The PDK used here is ASAP7 with modified .lib files: the timing, capacitance and power values were changed, while the .lef, .gds and wire RC files are unchanged. All results below are for the modified .lib, and differ from what the original PDK gives.

==> src/rtl/lsu_pkg.sv <==
// Shared encodings for the load/store unit: funct3 access codes, error causes,
// FSM states and small decode helpers.
package lsu_pkg;

    // RV32I load/store funct3 encodings (loads and stores share the size codes)
    localparam logic [2:0] F3_LB  = 3'b000;
    localparam logic [2:0] F3_LH  = 3'b001;
    localparam logic [2:0] F3_LW  = 3'b010;
    localparam logic [2:0] F3_LBU = 3'b100;
    localparam logic [2:0] F3_LHU = 3'b101;
    localparam logic [2:0] F3_SB  = 3'b000;
    localparam logic [2:0] F3_SH  = 3'b001;
    localparam logic [2:0] F3_SW  = 3'b010;

    typedef enum logic [1:0] {
        ErrNone     = 2'b00,
        ErrMisalign = 2'b01,
        ErrIllegal  = 2'b10,
        ErrTimeout  = 2'b11
    } err_cause_e;

    typedef enum logic [1:0] {
        StIdle = 2'b00,
        StBusy = 2'b01,
        StDone = 2'b10,
        StErr  = 2'b11
    } lsu_state_e;

    function automatic logic f3_legal(input logic we, input logic [2:0] f3);
        if (we) begin
            return (f3 == F3_SB) || (f3 == F3_SH) || (f3 == F3_SW);
        end
        return (f3 == F3_LB) || (f3 == F3_LH) || (f3 == F3_LW) ||
               (f3 == F3_LBU) || (f3 == F3_LHU);
    endfunction

    function automatic logic f3_misaligned(input logic [2:0] f3, input logic [1:0] off);
        case (f3[1:0])
            2'b01:   return off[0];
            2'b10:   return off != 2'b00;
            default: return 1'b0;
        endcase
    endfunction

endpackage

==> src/rtl/load_store_unit_if.sv <==
// Data-memory port between the load/store unit (master) and memory (slave).
interface load_store_unit_if;
    logic        mem_req;
    logic        mem_we;
    logic [31:0] mem_addr;
    logic [3:0]  mem_be;
    logic [31:0] mem_wdata;
    logic [31:0] mem_rdata;
    logic        mem_ready;

    modport master (
        output mem_req, mem_we, mem_addr, mem_be, mem_wdata,
        input  mem_rdata, mem_ready
    );

    modport slave (
        input  mem_req, mem_we, mem_addr, mem_be, mem_wdata,
        output mem_rdata, mem_ready
    );
endinterface

==> src/rtl/lsu_lane_align.sv <==
// Byte-lane steering: byte enables and replicated store data from size/offset,
// plus shifted and sign/zero-extended load data.
module lsu_lane_align
    import lsu_pkg::*;
(
    input  logic [2:0]  i_funct3,
    input  logic [1:0]  i_offset,
    input  logic [31:0] i_wdata,
    input  logic [31:0] i_rdata,
    output logic [3:0]  o_be,
    output logic [31:0] o_wdata,
    output logic [31:0] o_rdata
);

    logic [31:0] w_shifted;

    // Store side: enables and replicated data depend only on size and offset
    always_comb begin
        o_be    = 4'b1111;
        o_wdata = i_wdata;
        case (i_funct3[1:0])
            2'b00: begin
                o_be    = 4'b0001 << i_offset;
                o_wdata = {4{i_wdata[7:0]}};
            end
            2'b01: begin
                o_be    = 4'b0011 << {i_offset[1], 1'b0};
                o_wdata = {2{i_wdata[15:0]}};
            end
            default: begin
                o_be    = 4'b1111;
                o_wdata = i_wdata;
            end
        endcase
    end

    // Load side: bring the addressed lane down to bit 0, then extend
    always_comb begin
        w_shifted = i_rdata >> {i_offset, 3'b000};
        case (i_funct3)
            F3_LB:   o_rdata = {{24{w_shifted[7]}}, w_shifted[7:0]};
            F3_LH:   o_rdata = {{16{w_shifted[15]}}, w_shifted[15:0]};
            F3_LBU:  o_rdata = {24'h0, w_shifted[7:0]};
            F3_LHU:  o_rdata = {16'h0, w_shifted[15:0]};
            default: o_rdata = w_shifted;
        endcase
    end

endmodule

==> src/rtl/load_store_unit.sv <==
// Load/store unit: latches one access from the core, runs it on the data-memory
// port with a wait-state timeout, and reports completion or error as pulses.
module load_store_unit
    import lsu_pkg::*;
#(
    parameter int unsigned TIMEOUT_CYCLES = 16,
    parameter int unsigned CNT_W          = 5
) (
    input  logic        clk,
    input  logic        reset,
    input  logic        MemRead,
    input  logic        MemWrite,
    input  logic [2:0]  funct3,
    input  logic [31:0] Addr,
    input  logic [31:0] WriteData,
    output logic [31:0] ReadData,
    output logic        stall,
    output logic        done,
    output logic        err,
    output logic [1:0]  err_cause,
    load_store_unit_if.master bus
);

    localparam logic [CNT_W-1:0] CntLast = CNT_W'(TIMEOUT_CYCLES - 1);

    lsu_state_e  r_state;
    logic        r_we;
    logic [2:0]  r_funct3;
    logic [31:0] r_addr;
    logic [31:0] r_wdata;
    logic [CNT_W-1:0] r_cnt;
    logic        r_mem_req;
    logic        r_done;
    logic        r_err;
    err_cause_e  r_err_cause;
    logic [31:0] r_read_data;

    logic        w_start;
    logic        w_illegal;
    logic        w_misaligned;
    logic [3:0]  w_be;
    logic [31:0] w_wdata;
    logic [31:0] w_load_data;

    assign w_start      = MemRead | MemWrite;
    assign w_illegal    = (MemRead & MemWrite) | ~f3_legal(MemWrite, funct3);
    assign w_misaligned = f3_misaligned(funct3, Addr[1:0]);

    lsu_lane_align u_lane_align (
        .i_funct3 (r_funct3),
        .i_offset (r_addr[1:0]),
        .i_wdata  (r_wdata),
        .i_rdata  (bus.mem_rdata),
        .o_be     (w_be),
        .o_wdata  (w_wdata),
        .o_rdata  (w_load_data)
    );

    // Access FSM with latched request fields, timeout counter and registered pulses
    always_ff @(posedge clk or posedge reset) begin
        if (reset) begin
            r_state     <= StIdle;
            r_we        <= 1'b0;
            r_funct3    <= 3'b000;
            r_addr      <= 32'h0;
            r_wdata     <= 32'h0;
            r_cnt       <= '0;
            r_mem_req   <= 1'b0;
            r_done      <= 1'b0;
            r_err       <= 1'b0;
            r_err_cause <= ErrNone;
            r_read_data <= 32'h0;
        end else begin
            r_done      <= 1'b0;
            r_err       <= 1'b0;
            r_err_cause <= ErrNone;
            unique case (r_state)
                StIdle: begin
                    if (w_start) begin
                        r_we     <= MemWrite;
                        r_funct3 <= funct3;
                        r_addr   <= Addr;
                        r_wdata  <= WriteData;
                        if (w_illegal) begin
                            r_state     <= StErr;
                            r_err       <= 1'b1;
                            r_err_cause <= ErrIllegal;
                        end else if (w_misaligned) begin
                            r_state     <= StErr;
                            r_err       <= 1'b1;
                            r_err_cause <= ErrMisalign;
                        end else begin
                            r_state   <= StBusy;
                            r_cnt     <= '0;
                            r_mem_req <= 1'b1;
                        end
                    end
                end
                StBusy: begin
                    // A ready on the last count cycle still completes normally
                    if (bus.mem_ready) begin
                        r_state     <= StDone;
                        r_mem_req   <= 1'b0;
                        r_done      <= 1'b1;
                        r_read_data <= r_we ? 32'h0 : w_load_data;
                    end else if (r_cnt == CntLast) begin
                        r_state     <= StErr;
                        r_mem_req   <= 1'b0;
                        r_err       <= 1'b1;
                        r_err_cause <= ErrTimeout;
                    end else begin
                        r_cnt <= r_cnt + 1'b1;
                    end
                end
                StDone:  r_state <= StIdle;
                StErr:   r_state <= StIdle;
                default: r_state <= StIdle;
            endcase
        end
    end

    assign stall     = ((r_state == StIdle) & w_start) | (r_state == StBusy);
    assign done      = r_done;
    assign err       = r_err;
    assign err_cause = r_err_cause;
    assign ReadData  = r_read_data;

    // Bus fields are forced to zero whenever no request is outstanding
    assign bus.mem_req   = r_mem_req;
    assign bus.mem_we    = r_mem_req & r_we;
    assign bus.mem_addr  = r_mem_req ? {r_addr[31:2], 2'b00} : 32'h0;
    assign bus.mem_be    = r_mem_req ? w_be : 4'b0000;
    assign bus.mem_wdata = r_mem_req ? w_wdata : 32'h0;

endmodule

==> src/flat_wrapper.sv <==
// flat-port wrapper written by rule: the top's interface ports become plain ports
module load_store_unit_flat import lsu_pkg::*;
#(
    parameter int unsigned TIMEOUT_CYCLES = 16,
    parameter int unsigned CNT_W          = 5
)
  (clk, reset, MemRead, MemWrite, funct3, Addr, WriteData, ReadData, stall, done, err, err_cause, bus_mem_req, bus_mem_we, bus_mem_addr, bus_mem_be, bus_mem_wdata, bus_mem_rdata, bus_mem_ready);
  load_store_unit_if bus_i ();
  input  logic clk;
  input  logic reset;
  input  logic MemRead;
  input  logic MemWrite;
  input  logic [2:0] funct3;
  input  logic [31:0] Addr;
  input  logic [31:0] WriteData;
  output logic [31:0] ReadData;
  output logic stall;
  output logic done;
  output logic err;
  output logic [1:0] err_cause;
  output wire logic [$bits(bus_i.mem_req)-1:0] bus_mem_req;
  output wire logic [$bits(bus_i.mem_we)-1:0] bus_mem_we;
  output wire logic [$bits(bus_i.mem_addr)-1:0] bus_mem_addr;
  output wire logic [$bits(bus_i.mem_be)-1:0] bus_mem_be;
  output wire logic [$bits(bus_i.mem_wdata)-1:0] bus_mem_wdata;
  input wire logic [$bits(bus_i.mem_rdata)-1:0] bus_mem_rdata;
  input wire logic [$bits(bus_i.mem_ready)-1:0] bus_mem_ready;
  assign bus_mem_req = bus_i.mem_req;
  assign bus_mem_we = bus_i.mem_we;
  assign bus_mem_addr = bus_i.mem_addr;
  assign bus_mem_be = bus_i.mem_be;
  assign bus_mem_wdata = bus_i.mem_wdata;
  assign bus_i.mem_rdata = bus_mem_rdata;
  assign bus_i.mem_ready = bus_mem_ready;
  load_store_unit #(.TIMEOUT_CYCLES(TIMEOUT_CYCLES), .CNT_W(CNT_W)) u_core (.clk(clk), .reset(reset), .MemRead(MemRead), .MemWrite(MemWrite), .funct3(funct3), .Addr(Addr), .WriteData(WriteData), .ReadData(ReadData), .stall(stall), .done(done), .err(err), .err_cause(err_cause), .bus(bus_i));
endmodule
==> config.mk <==
export PLATFORM = asap7
export DESIGN_NAME = load_store_unit_flat
export DESIGN_NICKNAME = d
export VERILOG_FILES = /design/src/rtl/lsu_pkg.sv /design/src/rtl/load_store_unit_if.sv /design/src/rtl/lsu_lane_align.sv /design/src/rtl/load_store_unit.sv /design/src/flat_wrapper.sv
export SDC_FILE = /design/constraint.sdc
export NUM_CORES = 1
export LEC_CHECK = 0
export BC_NLDM_LIB_FILES = /design/modified/asap7sc7p5t_AO_RVT_FF_nldm_211120.lib /design/modified/asap7sc7p5t_INVBUF_RVT_FF_nldm_220122.lib /design/modified/asap7sc7p5t_OA_RVT_FF_nldm_211120.lib /design/modified/asap7sc7p5t_SIMPLE_RVT_FF_nldm_211120.lib /design/modified/asap7sc7p5t_SEQ_RVT_FF_nldm_220123.lib
export BUFFER_PORTS_ARGS = -buffer_cell BUFx4_ASAP7_75t_R
export CORE_AREA = 1.2 1.2 14.9 15.1
export CORNER = BC
export DETAILED_ROUTE_END_ITERATION = 8
export DIE_AREA = 0 0 16.1 16.3
export PLACE_DENSITY = 0.82
export SETUP_SLACK_MARGIN = 40.0
export SYNTH_ARGS = -nofsm -noshare
export SYNTH_HDL_FRONTEND = slang
export SYNTH_HIERARCHICAL = 1
export SYNTH_MINIMUM_KEEP_SIZE = 0
export SYNTH_SLANG_ARGS = --single-unit
==> constraint.sdc <==
# times in ps, capacitances in fF
create_clock -name clk -period 395 [get_ports clk]
set_clock_uncertainty 15 [all_clocks]
set_input_delay 39.5 -clock clk [delete_from_list [all_inputs] [get_ports clk]]
set_output_delay 39.5 -clock clk [all_outputs]
set_load 5 [all_outputs]
==> asap7_excerpts/config.mk <==
# From asap7/config.mk (excerpt)
# A value set with ?= is a default, which the design's own settings replace.
export DONT_USE_CELLS          = *x1p*_ASAP7* *xp*_ASAP7*
export DONT_USE_CELLS          += SDF* ICG*
export IO_PLACER_H             ?= M4
export IO_PLACER_V             ?= M5
export MIN_ROUTING_LAYER       ?= M2
export MIN_CLK_ROUTING_LAYER   ?= M4
export MAX_ROUTING_LAYER       ?= M7
==> asap7_excerpts/tech.lef <==
# From asap7/lef/asap7_tech_1x_201209.lef (excerpt)
LAYER M1
  TYPE ROUTING ;
  DIRECTION VERTICAL ;
  PITCH 0.036 ;
  WIDTH 0.018 ;
END M1
LAYER M2
  TYPE ROUTING ;
  DIRECTION HORIZONTAL ;
  WIDTH 0.018 ;
  PITCH 0.045 0.036 ;
END M2
LAYER M3
  TYPE ROUTING ;
  DIRECTION VERTICAL ;
  PITCH 0.036 ;
  WIDTH 0.018 ;
END M3
LAYER M4
  TYPE ROUTING ;
  DIRECTION HORIZONTAL ;
  PITCH 0.048 ;
  WIDTH 0.024 ;
END M4
LAYER M5
  TYPE ROUTING ;
  DIRECTION VERTICAL ;
  PITCH 0.048 ;
  WIDTH 0.024 ;
END M5
LAYER M6
  TYPE ROUTING ;
  DIRECTION HORIZONTAL ;
  PITCH 0.064 ;
  WIDTH 0.032 ;
END M6
LAYER M7
  TYPE ROUTING ;
  DIRECTION VERTICAL ;
  PITCH 0.064 ;
  WIDTH 0.032 ;
  TYPE ROUTING ;
  DIRECTION VERTICAL ;
END M7
# From asap7/lef/asap7sc7p5t_28_R_1x_220121a.lef (excerpt)
SITE asap7sc7p5t
  CLASS CORE ;
  SIZE 0.054 BY 0.270 ;
END asap7sc7p5t
==> asap7_excerpts/setRC.tcl <==
# From asap7/setRC.tcl (excerpt)
# kohm/um and fF/um, for estimates until the routed wires are extracted.
set_layer_rc -layer M2 -resistance 4.62311E-02 -capacitance 1.84542E-01
set_layer_rc -layer M3 -resistance 3.63251E-02 -capacitance 1.53955E-01
set_layer_rc -layer M4 -resistance 2.03083E-02 -capacitance 1.89434E-01
set_layer_rc -layer M5 -resistance 1.93005E-02 -capacitance 1.71593E-01
set_layer_rc -layer M6 -resistance 1.18619E-02 -capacitance 1.76146E-01
set_layer_rc -layer M7 -resistance 1.25311E-02 -capacitance 1.47030E-01
set_wire_rc -signal -resistance 3.23151E-02 -capacitance 1.73323E-01
set_wire_rc -clock -resistance 5.13971E-02 -capacitance 1.44549E-01
==> asap7_excerpts/modified/cells.lib <==
/* modified .lib: these are not the original PDK's values */
/* Excerpt of the modified library that the flow read. It holds, for a selection of cell families,
   the type with the most total area after synthesis (run 1). It also covers part of the worst setup
   path after synthesis (run 1). Some of that path's arcs have their delay table, with only the
   index points near the path's slews and loads. Where several tables fit an arc's edges, the
   slowest sets its delay; tables that set no delay on this path are left out. Further tables are
   examples, with their first few index points only. Units and nominal conditions, the same in each
   file, are given once. Other cells, attributes and tables are omitted. */
/* /design/modified/asap7sc7p5t_AO_RVT_FF_nldm_211120.lib (modified) */
library (asap7sc7p5t_AO_RVT_FF_nldm_211120) {
  delay_model : table_lookup;
  capacitive_load_unit (1,ff);
  leakage_power_unit : "1pW";
  time_unit : "1ps";
  voltage_unit : "1V";
  nom_voltage : 0.77;
  lu_table_template (delay_template_7x7_x1) {
    variable_1 : input_net_transition;
    variable_2 : total_output_net_capacitance;
  }
  cell (AO21x1_ASAP7_75t_R) {
    area : 0.08748;
    leakage_power () {
      value : 77.9143;
    }
    pin (Y) {
      direction : output;
      function : "(A1 * A2) + (B)";
      max_capacitance : 46.08;
    }
    pin (A1) {
      direction : input;
      capacitance : 0.675809;
      rise_capacitance : 0.675809;
      fall_capacitance : 0.666641;
    }
    pin (A2) {
      direction : input;
      capacitance : 0.691249;
      rise_capacitance : 0.691249;
      fall_capacitance : 0.691061;
    }
    pin (B) {
      direction : input;
      capacitance : 0.691565;
      rise_capacitance : 0.683232;
      fall_capacitance : 0.691565;
    }
  }
  cell (AOI211x1_ASAP7_75t_R) {
    area : 0.17496;
    pin (Y) {
      direction : output;
      function : "(!A1 * !B * !C) + (!A2 * !B * !C)";
      max_capacitance : 46.08;
      timing () {
        related_pin : "B";
        timing_sense : negative_unate;
        timing_type : combinational;
        when : "(!A1 * A2 * !C)";
        cell_rise (delay_template_7x7_x1) {
          index_1 ("10, 20");
          index_2 ("2.88, 5.76");
          values ( \
            "24.6551, 38.951", \
            "27.7234, 42.0754" \
          );
        }
      }
    }
    pin (A1) {
      direction : input;
      capacitance : 0.998189;
      rise_capacitance : 0.988739;
      fall_capacitance : 0.998189;
    }
    pin (A2) {
      direction : input;
      capacitance : 1.08673;
      rise_capacitance : 1.06949;
      fall_capacitance : 1.08673;
    }
    pin (B) {
      direction : input;
      capacitance : 1.06283;
      rise_capacitance : 1.04505;
      fall_capacitance : 1.06283;
    }
    pin (C) {
      direction : input;
      capacitance : 1.15505;
      rise_capacitance : 1.15505;
      fall_capacitance : 1.15325;
    }
  }
}
/* /design/modified/asap7sc7p5t_INVBUF_RVT_FF_nldm_220122.lib (modified) */
library (asap7sc7p5t_INVBUF_RVT_FF_nldm_211120) {
  lu_table_template (delay_template_7x7_x1) {
    variable_1 : input_net_transition;
    variable_2 : total_output_net_capacitance;
  }
  cell (BUFx2_ASAP7_75t_R) {
    area : 0.0729;
    leakage_power () {
      value : 89.588;
    }
    pin (Y) {
      direction : output;
      function : "A";
      max_capacitance : 92.16;
      timing () {
        related_pin : "A";
        timing_sense : positive_unate;
        timing_type : combinational;
        cell_rise (delay_template_7x7_x1) {
          index_1 ("20, 40");
          index_2 ("1.44, 2.88, 5.76");
          values ( \
            "18.6474, 21.1462, 25.6078", \
            "22.6913, 25.2706, 29.7469" \
          );
        }
      }
    }
    pin (A) {
      direction : input;
      capacitance : 0.55396;
      rise_capacitance : 0.55396;
      fall_capacitance : 0.553638;
    }
  }
  cell (INVx1_ASAP7_75t_R) {
    area : 0.04374;
    leakage_power () {
      value : 29.3546;
    }
    pin (Y) {
      direction : output;
      function : "!A";
      max_capacitance : 46.08;
      timing () {
        related_pin : "A";
        timing_sense : negative_unate;
        timing_type : combinational;
        cell_rise (delay_template_7x7_x1) {
          index_1 ("20, 40");
          index_2 ("1.44, 2.88, 5.76");
          values ( \
            "11.9012, 16.5565, 24.3882", \
            "15.8478, 22.0839, 31.5269" \
          );
        }
      }
    }
    pin (A) {
      direction : input;
      capacitance : 0.786273;
      rise_capacitance : 0.78623;
      fall_capacitance : 0.786273;
    }
  }
}
/* /design/modified/asap7sc7p5t_OA_RVT_FF_nldm_211120.lib (modified) */
library (asap7sc7p5t_OA_RVT_FF_nldm_211120) {
  lu_table_template (delay_template_7x7_x1) {
    variable_1 : input_net_transition;
    variable_2 : total_output_net_capacitance;
  }
  power_lut_template (power_template_7x7_x1) {
    variable_1 : input_transition_time;
    variable_2 : total_output_net_capacitance;
  }
  cell (OA211x2_ASAP7_75t_R) {
    area : 0.11664;
    pin (Y) {
      direction : output;
      function : "(A1 * B * C) + (A2 * B * C)";
      max_capacitance : 92.16;
      timing () {
        related_pin : "B";
        timing_sense : positive_unate;
        timing_type : combinational;
        when : "(A1 * A2 * C)";
        cell_fall (delay_template_7x7_x1) {
          index_1 ("10, 20, 40");
          index_2 ("1.44, 2.88, 5.76");
          values ( \
            "38.2878, 42.3424, 48.8053", \
            "42.6979, 46.7583, 53.2237", \
            "52.5116, 56.5265, 62.9841" \
          );
        }
      }
    }
    pin (A1) {
      direction : input;
      capacitance : 0.530343;
      rise_capacitance : 0.525906;
      fall_capacitance : 0.530343;
    }
    pin (A2) {
      direction : input;
      capacitance : 0.559011;
      rise_capacitance : 0.558666;
      fall_capacitance : 0.559011;
    }
    pin (B) {
      direction : input;
      capacitance : 0.428277;
      rise_capacitance : 0.428277;
      fall_capacitance : 0.421685;
    }
    pin (C) {
      direction : input;
      capacitance : 0.438316;
      rise_capacitance : 0.438316;
      fall_capacitance : 0.430359;
    }
  }
  cell (OA21x2_ASAP7_75t_R) {
    area : 0.10206;
    leakage_power () {
      value : 80.5072;
    }
    pin (Y) {
      direction : output;
      function : "(A1 * B) + (A2 * B)";
      max_capacitance : 92.16;
      internal_power () {
        related_pin : "B";
        when : "(!A1 * A2)";
        rise_power (power_template_7x7_x1) {
          index_1 ("5, 10, 20");
          index_2 ("1.44, 2.88, 5.76");
          values ( \
            "0.187935, 0.196632, 0.206324", \
            "0.182828, 0.190948, 0.201155", \
            "0.178712, 0.184522, 0.188102" \
          );
        }
      }
    }
    pin (A1) {
      direction : input;
      capacitance : 0.60599;
      rise_capacitance : 0.597918;
      fall_capacitance : 0.60599;
    }
    pin (A2) {
      direction : input;
      capacitance : 0.63552;
      rise_capacitance : 0.63552;
      fall_capacitance : 0.635453;
    }
    pin (B) {
      direction : input;
      capacitance : 0.623595;
      rise_capacitance : 0.623595;
      fall_capacitance : 0.616667;
    }
  }
}
/* /design/modified/asap7sc7p5t_SIMPLE_RVT_FF_nldm_211120.lib (modified) */
library (asap7sc7p5t_SIMPLE_RVT_FF_nldm_250407) {
  lu_table_template (delay_template_7x7) {
    variable_1 : input_net_transition;
    variable_2 : total_output_net_capacitance;
  }
  power_lut_template (power_template_7x7) {
    variable_1 : input_transition_time;
    variable_2 : total_output_net_capacitance;
  }
  cell (AND2x2_ASAP7_75t_R) {
    area : 0.08748;
    cell_leakage_power : 56.6615;
    leakage_power () {
      value : 56.6615;
    }
    pin (Y) {
      direction : output;
      function : "(A * B)";
      max_capacitance : 92.16;
      internal_power () {
        related_pin : "B";
        rise_power (power_template_7x7) {
          index_1 ("5, 10, 20");
          index_2 ("1.44, 2.88, 5.76");
          values ( \
            "0.814238, 0.841429, 0.8676", \
            "0.801926, 0.825693, 0.854512", \
            "0.786432, 0.801132, 0.832002" \
          );
        }
      }
    }
    pin (A) {
      direction : input;
      capacitance : 0.520285;
      rise_capacitance : 0.520285;
      fall_capacitance : 0.509897;
    }
    pin (B) {
      direction : input;
      capacitance : 0.53085;
      rise_capacitance : 0.530048;
      fall_capacitance : 0.53085;
    }
  }
  cell (AND3x1_ASAP7_75t_R) {
    area : 0.08748;
    pin (Y) {
      direction : output;
      function : "(A * B * C)";
      max_capacitance : 46.08;
      timing () {
        related_pin : "B";
        timing_sense : positive_unate;
        timing_type : combinational;
        cell_rise (delay_template_7x7) {
          index_1 ("5, 10");
          index_2 ("0.72, 1.44");
          values ( \
            "31.3646, 36.235", \
            "33.1338, 37.9902" \
          );
        }
      }
    }
    pin (A) {
      direction : input;
      capacitance : 0.601056;
      rise_capacitance : 0.600228;
      fall_capacitance : 0.601056;
    }
    pin (B) {
      direction : input;
      capacitance : 0.563451;
      rise_capacitance : 0.563451;
      fall_capacitance : 0.553174;
    }
    pin (C) {
      direction : input;
      capacitance : 0.593784;
      rise_capacitance : 0.593784;
      fall_capacitance : 0.5828;
    }
  }
  cell (NAND2x1_ASAP7_75t_R) {
    area : 0.08748;
    cell_leakage_power : 89.818;
    leakage_power () {
      value : 89.818;
    }
    pin (Y) {
      direction : output;
      function : "(!A) + (!B)";
      max_capacitance : 46.08;
      timing () {
        related_pin : "B";
        timing_sense : negative_unate;
        timing_type : combinational;
        cell_fall (delay_template_7x7) {
          index_1 ("20, 40");
          index_2 ("0.72, 1.44");
          values ( \
            "10.3113, 13.6434", \
            "12.349, 16.8207" \
          );
        }
      }
    }
    pin (A) {
      direction : input;
      capacitance : 0.863184;
      rise_capacitance : 0.863184;
      fall_capacitance : 0.836248;
    }
    pin (B) {
      direction : input;
      capacitance : 0.86444;
      rise_capacitance : 0.863152;
      fall_capacitance : 0.86444;
    }
  }
  cell (NOR2x1_ASAP7_75t_R) {
    area : 0.08748;
    cell_leakage_power : 35.7809;
    leakage_power () {
      value : 35.7809;
    }
    pin (Y) {
      direction : output;
      function : "(!A * !B)";
      max_capacitance : 46.08;
      timing () {
        related_pin : "A";
        timing_sense : negative_unate;
        timing_type : combinational;
        cell_rise (delay_template_7x7) {
          index_1 ("5, 10");
          index_2 ("0.72, 1.44, 2.88");
          values ( \
            "7.41358, 9.47765, 13.5147", \
            "8.74522, 10.8752, 14.9324" \
          );
        }
      }
    }
    pin (A) {
      direction : input;
      capacitance : 0.838869;
      rise_capacitance : 0.810618;
      fall_capacitance : 0.838869;
    }
    pin (B) {
      direction : input;
      capacitance : 0.850226;
      rise_capacitance : 0.850226;
      fall_capacitance : 0.848717;
    }
  }
  cell (OR2x2_ASAP7_75t_R) {
    area : 0.08748;
    cell_leakage_power : 85.4392;
    leakage_power () {
      value : 85.4392;
    }
    pin (Y) {
      direction : output;
      function : "(A) + (B)";
      max_capacitance : 92.16;
      timing () {
        related_pin : "A";
        timing_sense : positive_unate;
        timing_type : combinational;
        cell_rise (delay_template_7x7) {
          index_1 ("5, 10");
          index_2 ("1.44, 2.88, 5.76");
          values ( \
            "14.1409, 16.4726, 20.5832", \
            "15.686, 18.0117, 22.1299" \
          );
        }
      }
    }
    pin (A) {
      direction : input;
      capacitance : 0.43633;
      rise_capacitance : 0.426748;
      fall_capacitance : 0.43633;
    }
    pin (B) {
      direction : input;
      capacitance : 0.434752;
      rise_capacitance : 0.434752;
      fall_capacitance : 0.434318;
    }
  }
  cell (TIEHIx1_ASAP7_75t_R) {
    area : 0.04374;
    cell_leakage_power : 0.985924;
    leakage_power () {
      value : 0.985924;
    }
    pin (H) {
      direction : output;
      function : "1";
    }
  }
}
/* /design/modified/asap7sc7p5t_SEQ_RVT_FF_nldm_220123.lib (modified) */
library (asap7sc7p5t_SEQ_RVT_FF_nldm_220123) {
  lu_table_template (delay_template_7x7) {
    variable_1 : input_net_transition;
    variable_2 : total_output_net_capacitance;
  }
  power_lut_template (passive_power_template_7x1) {
    variable_1 : input_transition_time;
  }
  cell (DFFASRHQNx1_ASAP7_75t_R) {
    area : 0.37908;
    leakage_power () {
      value : 122.029;
    }
    pin (QN) {
      direction : output;
      function : "IQN";
      max_capacitance : 46.08;
      timing () {
        related_pin : "CLK";
        timing_sense : non_unate;
        timing_type : rising_edge;
        cell_fall (delay_template_7x7) {
          index_1 ("5, 10");
          index_2 ("0.72, 1.44");
          values ( \
            "57.7054, 63.8963", \
            "60.1263, 66.3251" \
          );
        }
      }
    }
    pin (CLK) {
      direction : input;
      capacitance : 0.377364;
      rise_capacitance : 0.377364;
      fall_capacitance : 0.377219;
      internal_power () {
        when : "(!D * !RESETN * !SETN * !QN)";
        rise_power (passive_power_template_7x1) {
          index_1 ("5, 10");
          values ( \
            "0.4683, 0.461524" \
          );
        }
      }
    }
    pin (D) {
      direction : input;
      capacitance : 0.467572;
      rise_capacitance : 0.467572;
      fall_capacitance : 0.465383;
    }
    pin (RESETN) {
      direction : input;
      capacitance : 0.602182;
      rise_capacitance : 0.602182;
      fall_capacitance : 0.600227;
    }
    pin (SETN) {
      direction : input;
      capacitance : 0.873345;
      rise_capacitance : 0.871582;
      fall_capacitance : 0.873345;
    }
    ff (IQN,IQNN) {
      clear : "!SETN";
      clocked_on : "CLK";
      next_state : "!D";
      preset : "!RESETN";
    }
  }
}
(results with the modified .lib)
# --- Cells and area after synthesis (run 1), for the excerpt's cell types ---
synth_cells_by_type:
  columns: ["cell", "n", "area_um2"]
  rows:
  - ["DFFASRHQNx1", 112, 42.457]
  - ["AND2x2", 117, 10.235]
  - ["OA21x2", 77, 7.859]
  - ["AO21x1", 88, 7.698]
  - ["AND3x1", 45, 3.937]
  - ["INVx1", 88, 3.849]
  - ["BUFx2", 52, 3.791]
  - ["NAND2x1", 40, 3.499]
  - ["OR2x2", 39, 3.412]
  - ["NOR2x1", 35, 3.062]
  - ["OA211x2", 2, 0.233]
  - ["AOI211x1", 1, 0.175]
  - ["TIEHIx1", 1, 0.044]
  - ["types not in the excerpt (19)", 90, 9.506]
  - ["total", 787, 99.756]

# --- Worst setup path after synthesis (run 1), arc by arc ---
# No wires, ideal clock.
synth_launch:
  kind: "register to register"
  launch_clock_arrival_ps: 0.0
synth_arcs:
  columns: ["cell", "arc", "edges", "input_slew_ps", "fanout", "load_fF", "arc_delay_ps", "out_arrival_ps"]
  rows:
  - ["DFFASRHQNx1", "CLK -> QN", "rise -> fall", 0.0, 1, 0.79, 55.9, 55.9]
  - ["INVx1", "A -> Y", "fall -> rise", 23.4, 5, 3.49, 19.2, 75.1]
  - ["BUFx2", "A -> Y", "rise -> rise", 26.2, 10, 5.55, 26.6, 101.6]
  - ["NAND2x1", "B -> Y", "rise -> fall", 21.5, 1, 0.42, 9.0, 110.7]
  - ["OA211x2", "B -> Y", "fall -> fall", 11.4, 2, 2.41, 41.6, 152.3]
  - ["AOI211x1", "B -> Y", "fall -> rise", 19.4, 6, 4.06, 33.4, 185.8]
  - ["BUFx3", "A -> Y", "rise -> rise", 56.3, 10, 5.50, 28.1, 213.8]
  - ["AO21x1", "B -> Y", "rise -> rise", 16.8, 1, 0.56, 16.8, 230.6]
  - ["AND3x1", "B -> Y", "rise -> rise", 9.7, 1, 0.69, 32.8, 263.4]
  - ["AO21x2", "B -> Y", "rise -> rise", 17.3, 1, 0.47, 18.1, 281.5]
synth_path_end:
  arrival_time_ps: 281.5
  required_time_ps: 356.6
  setup_slack_ps: 75.1

(results with the modified .lib)
==> run summary, run 1 <==
- 32 — number of distinct standard cells referenced by the synthesized netlist
- 0 — total of max-cap violations
- output pin — Worst Setup End Kind
- primary input to flip-flop — worst hold path class
- 7 — r2r worst-path depth
- u_core/r_addr[1] — startpoint of the most critical register-to-register path
- flip-flop — kind of launch point of the worst setup path
- 220 — DRT iter0 DRCs
- built — CTS tree
- 6.50 — via density per instance
- 0.593 — weighted congestion at the end of routability-driven global placement
- 1,156 — Placed Instances
- 262 um^2 — total die area
- 112 — CTS sink cnt
- 52.6% — share of final-layout standard cells stronger than drive strength 1
- 42.6% — sequential element share of the synthesized area
- 73.1% — post-layout utilization of the core
- 0 — final number of setup-violating endpoints
- 184 um^2 — core area
- 54.3% — starting utilization of the core area
- 787 — Syn Inst Count
- flip-flop to output pin — Setup Crit Path Kind
- 9 — total clock buffers created by CTS
- 3.84 mW — overall power consumption
- 14 — critical path fanouts, max
- 341 ps — required time of the worst setup path
- 22 ps — clock slew seen by the registers of the worst setup and hold paths
- 211 — count of boundary I/O pins
- 88.1% — final critical-path share of the clock period
- 7,493 — vias in the first global route
- 16.3 um — vertical die dimension
- 7.44 mV — peak supply drop
- 2.85 ps — Final Hold Slack
- u_core/r_funct3[0] — launching instance or port of the critical path
- 34.6% — area delta synth->final
- BUFx4_ASAP7_75t_R — clock root buffer master
- 187 ps — Tightest Pin Transition
- 0 — Final Hold Fails
- 48 ps — reg-to-reg slack, setup
- 11.4% — GRT Total Usage
- 34 — Syn. warnings
- 0 — total overflow reported by the global router
- bus_mem_wdata[28] — worst setup path endpoint
- 3 — Clock H-tree levels
- 1.81 mm — DP Wirelength
- 42.6% — post-synth top area share
- 64.4 nW — standby leakage power
- 0 — Antenna Violating Nets Remaining
- 294 ps — critical path arrival
- 99.8 um^2 — combined area of all synthesized cells
- 3.86 mm — global-route wire length before repair
- 65 — maximum number of pins on one net before global-route repair
- BUFx4_ASAP7_75t_R — most frequent standard cell in the layout excluding fill and tap cells
- 1.96 um — drt wl/cell
- 53 ps — insertion delay to the later sink of the worst-skew pair
- complete, no violations — status
- Addr[0] — hold path startpoint
- 2.49 mm — WL final
- 8,260 — vias after detailed routing
- 28,600 mW/mm^2 — power per unit of standard cell area
- 208 — port buffer count
- BUFx4_ASAP7_75t_R (217), AND2x2_ASAP7_75t_R (116), DFFASRHQNx1_ASAP7_75t_R (112), TIEHIx1_ASAP7_75t_R (112), BUFx2_ASAP7_75t_R (98) — leading cell types in the layout, fill and taps excluded
- 50 — count of standard-cell rows
- DFFASRHQNx1_ASAP7_75t_R (43%), AND2x2_ASAP7_75t_R (10%), OA21x2_ASAP7_75t_R (7.9%), AO21x1_ASAP7_75t_R (7.7%), AND3x1_ASAP7_75t_R (3.9%) — ranking of synthesized cells by area
- 0 — DR DRC count
- 16.1 um — width of the die
- 0.127 um^2 — average cell area after synthesis
- 2870 MHz — maximum achievable frequency
- 1,271 — final cell count without fillers
- u_core/ReadData[17] — worst reg2reg path endpoint
- 0 — Ant. Diodes
- DFFASRHQNx1_ASAP7_75t_R — cell taking the most area after synthesis
- 348 ps — post-route minimum period
- 0 — final count of pins violating max slew
- 3 — Initial DRT Pass Iterations
- 112 — number of flip-flops and latches in the synthesized netlist
- 0 ps — setup TNS
- 1,270 — layout net count
- yes — unrepaired setup endpoints after global routing
- 2 — Clock Path Buffers
- 41.7% — worst max-slew margin expressed relative to the limit
sequential cells by signal, summed over array words and instances (netlist names):
signal              flops
u_core/r_addr          32
u_core/done             1
u_core/err              1
u_core/r_state          2
u_core/err_cause        2
u_core/r_we             1
u_core/bus.mem_req      1
u_core/r_funct3         3
u_core/r_cnt            5
u_core/r_wdata         32
u_core/ReadData        32
cells in the mapped netlist, drive strengths merged:
cell	number
AND2	119
AO21	117
DFFASRHQN	112
INV	90
OA21	77
BUF	64
AND3	45
NAND2	42
OR2	39
NOR2	35
OR3	25
OAI21	5
AOI21	4
OA211	2
OAI22	2
OR4	2
AO31	1
AO32	1
AOI211	1
NOR3	1
OR5	1
TIEHI	1
TIELO	1
report_power, final:
part / switching, mW / internal, mW / total, mW / leakage (nW)
clock: 0.120 / 0.107 / 0.227 / 1.55
combinational: 1.18 / 1.30 / 2.49 / 54.6
sequential: 0.110 / 1.01 / 1.12 / 8.27
total: 1.41 / 2.42 / 3.84 / 64.4
critical path: stages, from the launching register on:
cell and delay, ps:
DFFASRHQNx1_ASAP7_75t_R 72, INVx2_ASAP7_75t_R 23, AND2x2_ASAP7_75t_R 44, AO21x1_ASAP7_75t_R 23
AO21x1_ASAP7_75t_R 20, AND2x2_ASAP7_75t_R 28, BUFx4_ASAP7_75t_R 27
timing repair:
item,4_1_cts,5_1_grt
hold buffers,94,3
endpoints found under the hold margin,103,3
endpoints found under the setup margin,52,46
setup buffers,0,2
pin swaps,1,0
resized for setup,5,7
per-stage QoR:
step	setup slack (ps)	area [um^2]
after floorplan	75.1	105
after global placement	45.6	125
after detailed placement	40.3	125
after CTS	39.2	134
after global routing	38.0	134
final	47.0	134
logic make-up after synthesis:
family / Yosys count / share of synthesized area [%]
buffers and inverters: 154 / 9.22
AOI/OAI and AO/OA: 210 / 20.7
other: 2 / 0.0877
DFF: 112 / 42.6
and+or+nand+nor: 309 / 27.5
how the worst min path moves through the flow:
| stage | to | slack, ps | cells after the start |
|---|---|---|---|
| final | u_core/r_addr[0] | 3 | 4 |
| after global routing | u_core/r_addr[0] | 2 | 4 |
| after CTS | u_core/r_addr[8] | 0.2 | 3 |
| after detailed placement | u_core/r_addr[23] | 49 | 2 |
| after global placement | u_core/r_addr[23] | 49 | 2 |
| after floorplan | u_core/r_addr[29] | 30 | 1 |
metal layers:
metal | wire length, um | global-route usage, %
M5 | 136 | 3.72
M7 | 0 | 0
M3 | 1230 | 23.4
M2 | 862 | 25.2
M4 | 263 | 3.53
M6 | 0 | 0
final cells by class:
type / instances / area (um^2)
clock inverters: 2 / 0.117
clock buffers: 14 / 1.78
repair buffers: 320 / 29.7
fillers: 942 / 49.5
multi-input cells: 519 / 48.2
inverters: 90 / 4.10
flip-flops and latches: 112 / 42.5
well taps: 100 / 2.92
tie cells: 114 / 4.99
Note: power is estimated with default switching activity, not from simulation.
==> run 2: changes to the inputs <==
Settings changed: CORE_AREA 1.2 1.2 14.9 15.1 to 1.2 1.2 16.2 16.4, DIE_AREA 0 0 16.1 16.3 to 0 0 17.4 17.6, PLACE_DENSITY 0.82 to 0.7.
(results with the modified .lib)
==> run 2 against run 1 <==
Against the previous run:
- global-route usage down 1.5 points
- non-clock buffer count increased by 9
- routed wire length grew 0.72%
- register-to-register slack gained 8 ps
- cell count up 1.6%
- utilization is 12 points lower
- die area rose by 17%
- sequential power barely moved
- largest power group unchanged
- first-iteration DRC count fell by 29%
- sequential share of layout area decreased by 0.15 points
- critical endpoint is now bus_mem_wdata[31]
- maximum frequency up 0.80%
==> run summary, run 2 (synthesis gave the netlist of run 1 again) <==
- 28,300 mW/mm^2 — power per unit of standard cell area, was 28,600 mW/mm^2
- 0 — Antenna Violating Nets Remaining, unchanged
- 291 ps — critical path arrival, was 294 ps
- 52.9 ps — worst-case setup slack after placement, was 40.3 ps
- 1.94 um — drt wl/cell, was 1.96 um
- buffers and inverters — CP delay by family, top, was simple AND/OR/NAND/NOR gates
- 53 ps — insertion delay to the later sink of the worst-skew pair, about the same
- 5.1% — power share of the clock group, was 5.9%
- flip-flop to output pin — Setup Crit Path Kind, unchanged
- 8,153 — vias after detailed routing, was 8,260
- 938 um — M2 layer wirelength in the final routing, was 862 um
- u_core/r_funct3[0] — launching instance or port of the critical path, unchanged
- 0 — final count of pins violating max slew, unchanged
- 0 — Final Hold Fails, unchanged
- u_core/r_addr[1] — startpoint of the most critical register-to-register path, unchanged
- 0 — final number of setup-violating endpoints, unchanged
- 7.02 mV — peak supply drop, was 7.44 mV
- 2900 MHz — maximum achievable frequency, was 2870 MHz
- Addr[0] — hold path startpoint, unchanged
- built — CTS tree, unchanged
- no — unrepaired setup endpoints after global routing, was yes
- 211 — count of boundary I/O pins, unchanged
- 77 ps — critical path's largest stage delay, was 72 ps
- 7,642 — vias in the first global route, was 7,493
- 2.40 mW — internal power, was 2.42 mW
- 17.4 um — width of the die, was 16.1 um
- BUFx4_ASAP7_75t_R (217), AND2x2_ASAP7_75t_R (117), DFFASRHQNx1_ASAP7_75t_R (112), TIEHIx1_ASAP7_75t_R (112), BUFx2_ASAP7_75t_R (99) — leading cell types in the layout, fill and taps excluded, was BUFx4_ASAP7_75t_R (217), AND2x2_ASAP7_75t_R (116), DFFASRHQNx1_ASAP7_75t_R (112), TIEHIx1_ASAP7_75t_R (112), BUFx2_ASAP7_75t_R (98)
- 37.2% — Sw Share, was 36.9%
- 22 ps — clock slew seen by the registers of the worst setup and hold paths, about the same
- 62 — maximum number of pins on one net before global-route repair, was 65
- 49.7 ps — post-layout worst setup margin, was 47.0 ps
- 6.32 — via density per instance, was 6.50
- 0 — total of max-cap violations, unchanged
- 1.85 mm — DP Wirelength, was 1.81 mm
- 112 — CTS sink cnt, unchanged
- 0 — Ant. Diodes, unchanged
- 341 ps — required time of the worst setup path, about the same
- 87.4% — final critical-path share of the clock period, was 88.1%
- BUFx4_ASAP7_75t_R — most frequent standard cell in the layout excluding fill and tap cells, unchanged
- 214 um — M4 wire length, was 263 um
- 64.5 nW — standby leakage power, was 64.4 nW
- 1.42 mW — switching power of the nets, was 1.41 mW
- 3.87 mm — global-route wire length before repair, was 3.86 mm
- 52.8% — share of final-layout standard cells stronger than drive strength 1, was 52.6%
- 4 — buffer and inverter count on the worst path, was 2
- primary input to flip-flop — worst hold path class, unchanged
- 0 — total overflow reported by the global router, unchanged
- 157 — DRT iter0 DRCs, was 220
- 9.87% — GRT Total Usage, was 11.4%
- 9 — total clock buffers created by CTS, unchanged
- 0 ps — setup TNS, unchanged
- AO21x1_ASAP7_75t_R — Crit path top cell by count
- 1,251 — number of filler cells placed in the layout, was 942
- 48.1 um^2 — area of combinational cells with multiple inputs, was 48.2 um^2
- 2 — Clock Path Buffers, unchanged
- 42.5 um^2 — Storage cell area, unchanged
- 17.6 um — vertical die dimension, was 16.3 um
- 9 — critical path fanouts, max, was 14
- 1.25 mm — amount of wire on M3 after detailed routing, was 1.23 mm
- 2.51 mm — WL final, was 2.49 mm
- 65.5% — proportion of power drawn by combinational gates, was 64.8%
- flip-flop — kind of launch point of the worst setup path, unchanged
- 345 ps — post-route minimum period, was 348 ps
- 44.9% — starting utilization of the core area, was 54.3%
- 0 — DR DRC count, unchanged
- 208 — port buffer count, unchanged
- 169 ps — Tightest Pin Transition, was 187 ps
- output pin — Worst Setup End Kind, unchanged
- 3 — Initial DRT Pass Iterations, unchanged
- 0.588 — weighted congestion at the end of routability-driven global placement, was 0.593
- 3 — Clock H-tree levels, unchanged
- 222 um^2 — core area, was 184 um^2
- INVx2, INVx1, BUFx6f, AO21x1, AO21x1, AND2x2, BUFx4 — cell chain of the critical path, was INVx2, AND2x2, AO21x1, AO21x1, AND2x2, BUFx4
- 47.1% — worst max-slew margin expressed relative to the limit, was 41.7%
- complete, no violations — status, unchanged
- 55 — count of standard-cell rows, was 50
- 29.4% — proportion of power drawn by flip-flops and latches, was 29.3%
- 4.00 ps — Final Hold Slack, was 2.85 ps
- 35.2% — area delta synth->final, was 34.6%
- 306 um^2 — total die area, was 262 um^2
- 1,280 — layout net count, was 1,270
- DFFASRHQNx1_ASAP7_75t_R — Critical Path Slowest Stage Cell, unchanged
- BUFx4_ASAP7_75t_R — clock root buffer master, unchanged
[run 2: cell types whose count changed in the layout (fill, tap and decap cells not counted), sizes merged]
| cell | previous run | this run |
|---|---|---|
| INV | 92 | 96 |
| BUF | 334 | 340 |
[run 2: tightest hold or removal path, stage by stage]
cell and delay [ps]:
BUFx4_ASAP7_75t_R 19, INVx1_ASAP7_75t_R 10, NAND2x1_ASAP7_75t_R 9, OA21x2_ASAP7_75t_R 17
[run 2: timing repair]
| action | in CTS | in global routing |
|---|---|---|
| hold buffers | 93 | 5 |
| cloned | 0 | 1 |
| hold endpoints to repair | 117 | 6 |
| endpoints found under the setup margin | 35 | 31 |
| resized for setup | 4 | 4 |
| setup buffers | 0 | 7 |
[run 2: path summary, 6_finish.rpt]
path / to / slack (ps) / cells past startpoint
worst max-delay path: bus_mem_wdata[31] / 50 / 7
max in group asynchronous: u_core/ReadData[11] / 269 / 5
worst min register to register: u_core/r_cnt[3] / 56 / 1
worst max register to register: u_core/ReadData[21] / 57 / 7
worst min-delay path: u_core/r_addr[0] / 4 / 4
min in group asynchronous: u_core/r_addr[18] / 7 / 4
[run 2: stage by stage]
step                instance area, um^2  util (%)  instances  power, mW
finish                              135      60.7       1291       3.82
global route                        135      60.7       1291       3.94
CTS                                 134      60.2       1278       3.81
detailed placement                  125      56.5       1169       3.61
global placement                    125      56.5       1169       3.60
floorplan                           105         -        899       3.08
[run 2: final cells by class]
class | count | area share, %
Timing Repair Buffer | 329 | 22.7
Sequential cell | 112 | 31.5
Timing Repair inverter | 1 | 0.0432
Inverter | 90 | 3.01
Clock buffer | 11 | 0.822
Clock inverter | 5 | 0.259
Tie cell | 114 | 3.70
Multi-Input combinational cell | 519 | 35.7
Tap cell | 110 | 2.38
[run 2: layer usage]
metal	track usage (%)	part of all wire, %
M3	20.2	50
M5	2.57	4.3
M4	2.73	8.5
M7	0	0
M2	22.6	37
M6	0	0
[run 2: power by group through the flow]
stage               clock network (mW)  logic (mW)  registers (mW)
floorplan                            0        1.95            1.13
global route                     0.209        2.60            1.13
finish                           0.194        2.50            1.12
CTS                              0.198        2.49            1.12
global placement                     0        2.46            1.14
detailed placement                   0        2.47            1.14
==> run 3: changes to the inputs <==
Settings changed: PLACE_DENSITY 0.7 to 0.66.
(results with the modified .lib)
==> run 3 against run 2 <==
Against the previous run:
- clock power up 20%
- utilization grew 0.20 points
- flip-flop and latch count unchanged
- combinational power is essentially flat
- clock-buffer cell count rose by 1
- cell area up 0.34%
- maximum frequency shrank 2.0%
- global-route usage about the same
- sequential power hardly changed
- register-to-register slack worse by 4 ps
- hold slack lost 1.4 ps
- cell count is 0.23% lower
- largest cell class unchanged
==> run summary, run 3 (synthesis gave the netlist of run 1 again) <==
- yes — unrepaired setup endpoints after global routing, was no
- 2.43 mW — internal power, was 2.40 mW
- flip-flop to output pin — Setup Crit Path Kind, unchanged
- 4 — Initial DRT Pass Iterations, was 3
- built — CTS tree, unchanged
- 8 — critical path fanouts, max, was 9
- complete, no violations — status, unchanged
- 7,355 — vias in the first global route, was 7,642
- 84 ps — critical path's largest stage delay, was 77 ps
- 55 — count of standard-cell rows, unchanged
- 0 — Ant. Diodes, unchanged
- flip-flop — kind of launch point of the worst setup path, unchanged
- 0 — total of max-cap violations, unchanged
- 17.6 um — vertical die dimension, unchanged
- 2 — Clock Path Buffers, unchanged
- 8,128 — vias after detailed routing, was 8,153
- 150 ps — Tightest Pin Transition, was 169 ps
- 1.96 um — drt wl/cell, was 1.94 um
- 55 ps — insertion delay to the later sink of the worst-skew pair, was 53 ps
- 53 ps — reg-to-reg slack, setup, was 57 ps
- BUFx4_ASAP7_75t_R — most frequent standard cell in the layout excluding fill and tap cells, unchanged
- 0 ps — setup TNS, unchanged
- 306 um^2 — total die area, unchanged
- 0 — final count of pins violating max slew, unchanged
- 352 ps — post-route minimum period, was 345 ps
- 29.2% — proportion of power drawn by flip-flops and latches, was 29.4%
- 1.85 mm — DP Wirelength, about the same
- 17.4 um — width of the die, unchanged
- 125 um^2 — Area after DPL, about the same
- 35.7% — area delta synth->final, was 35.2%
- 1.43 mW — switching power of the nets, was 1.42 mW
- 208 — port buffer count, unchanged
- 0 — Final Hold Fails, unchanged
- BUFx4_ASAP7_75t_R — clock root buffer master, unchanged
- 65.2 nW — standby leakage power, was 64.5 nW
- 89.2% — final critical-path share of the clock period, was 87.4%
- 199 — DRT iter0 DRCs, was 157
- 1,277 — layout net count, was 1,280
- 0 — final number of setup-violating endpoints, unchanged
- 23 ps — clock slew seen by the registers of the worst setup and hold paths, was 22 ps
- primary input to asynchronous set/reset pin — worst hold path class, was primary input to flip-flop
- 2840 MHz — maximum achievable frequency, was 2900 MHz
- u_core/r_addr[1] — startpoint of the most critical register-to-register path, unchanged
- DFFASRHQNx1_ASAP7_75t_R — Critical Path Slowest Stage Cell, unchanged
- 222 um^2 — core area, unchanged
- INVx2, NOR2x2, AND2x2, AO21x1, AND2x2, BUFx4 — cell chain of the critical path, was INVx2, INVx1, BUFx6f, AO21x1, AO21x1, AND2x2, BUFx4
- 0.576 — weighted congestion at the end of routability-driven global placement, was 0.588
- u_core/ReadData[10] — worst reg2reg path endpoint, was u_core/ReadData[21]
- 65 — maximum number of pins on one net before global-route repair, was 62
- 9 — total clock buffers created by CTS, unchanged
- 0 — total overflow reported by the global router, unchanged
- 37.0% — Sw Share, was 37.2%
- 42.7 ps — post-layout worst setup margin, was 49.7 ps
- 44.9% — starting utilization of the core area, unchanged
- 0 — Antenna Violating Nets Remaining, unchanged
- 9 — r2r worst-path depth, was 7
- 3.86 mm — global-route wire length before repair, was 3.87 mm
- 6.31 — via density per instance, was 6.32
- output pin — Worst Setup End Kind, unchanged
- 53.2% — worst max-slew margin expressed relative to the limit, was 47.1%
- 0 — DR DRC count, unchanged
- 47.3 ps — worst-case setup slack after placement, was 52.9 ps
- 3 — Clock H-tree levels, unchanged
- 6.0% — power share of the clock group, was 5.1%
- 211 — count of boundary I/O pins, unchanged
- 6.72 mV — peak supply drop, was 7.02 mV
- 28,500 mW/mm^2 — power per unit of standard cell area, was 28,300 mW/mm^2
- 135 um^2 — Post-Layout Inst Area, about the same
- AND2x2_ASAP7_75t_R — Crit path top cell by count, was AO21x1_ASAP7_75t_R
- 52.7% — share of final-layout standard cells stronger than drive strength 1, was 52.8%
- BUFx4_ASAP7_75t_R (216), AND2x2_ASAP7_75t_R (113), DFFASRHQNx1_ASAP7_75t_R (112), TIEHIx1_ASAP7_75t_R (112), BUFx2_ASAP7_75t_R (100) — leading cell types in the layout, fill and taps excluded, was BUFx4_ASAP7_75t_R (217), AND2x2_ASAP7_75t_R (117), DFFASRHQNx1_ASAP7_75t_R (112), TIEHIx1_ASAP7_75t_R (112), BUFx2_ASAP7_75t_R (99)
- 298 ps — critical path arrival, was 291 ps
- 112 — CTS sink cnt, unchanged
- 2.52 mm — WL final, was 2.51 mm
- 341 ps — required time of the worst setup path, about the same
- 9.89% — GRT Total Usage, was 9.87%
- 64.8% — proportion of power drawn by combinational gates, was 65.5%
==> run 3: cell types whose count changed in the layout (fill, tap and decap cells not counted), moves of 3 or more <==
cell and change:
AND2x4_ASAP7_75t_R +4, BUFx3_ASAP7_75t_R -6, BUFx4f_ASAP7_75t_R +3, AND2x2_ASAP7_75t_R -4
==> run 3: layer usage <==
layer  up-vias  wire [um]  GRT usage (%)
M1        3162          -              -
M3         478       1230           20.0
M7           -          0              0
M4         138        204           2.64
M6           0          0              0
M5           0        133           3.58
M2        4350        955           22.2
==> run 3: metrics by stage <==
stage,instances,power (mW),hold slack (ps),utilization [%]
after floorplan,899,3.08,29.7,-
after global placement,1167,3.60,46.4,56.4
after detailed placement,1167,3.60,48.8,56.4
after CTS,1283,3.84,0.130,60.6
after global routing,1288,3.98,0.616,60.9
final,1288,3.86,2.60,60.9
==> run 3: layout make-up <==
class                      instances  area, um^2
clock buffer                      12        1.59
clock inverter                     4       0.321
fill                            1315        86.8
inverter                          90        4.05
multi-input combinational        519        48.3
sequential                       112        42.5
tap                              110        3.21
tie                              114        4.99
timing repair buffer             326        30.3
timing repair inverter             1      0.0583
==> run 3: power groups by stage <==
stage	sequential, mW	combinational, mW	clock, mW
finish	1.12	2.50	0.233
global route	1.14	2.60	0.248
CTS	1.12	2.48	0.235
detailed placement	1.14	2.46	0
global placement	1.14	2.46	0
floorplan	1.13	1.95	0
==> run 3: timing repair <==
| item | 4_1_cts | 5_1_grt |
|---|---|---|
| hold buffers | 100 | 0 |
| setup buffers | 0 | 4 |
| setup endpoints to repair | 36 | 40 |
| endpoints found under the hold margin | 117 | 0 |
| pin swaps | 0 | 4 |
| cloned | 0 | 1 |
| gates resized for setup | 4 | 9 |
==> run 3: worst max-delay path: cells and delay by family, from the launching register on <==
kind,cells,cell delay (ps)
AND/OR/NAND/NOR,3,85
flip-flops,1,84
buffers and inverters,2,50
AO/OA/AOI/OAI,1,24
==> run 3: how the worst max path moves through the flow <==
stage,start,endpoint,slack (ps),depth (start not counted)
2_1_floorplan,u_core/r_addr[1],u_core/ReadData[15],75,9
3_3_place_gp,u_core/r_addr[1],u_core/ReadData[21],50,8
3_5_place_dp,u_core/r_addr[1],u_core/ReadData[21],47,8
4_1_cts,u_core/r_funct3[0],bus_mem_wdata[15],39,6
5_1_grt,u_core/r_funct3[0],bus_mem_wdata[9],35,6
6_report,u_core/r_funct3[0],bus_mem_wdata[15],43,6
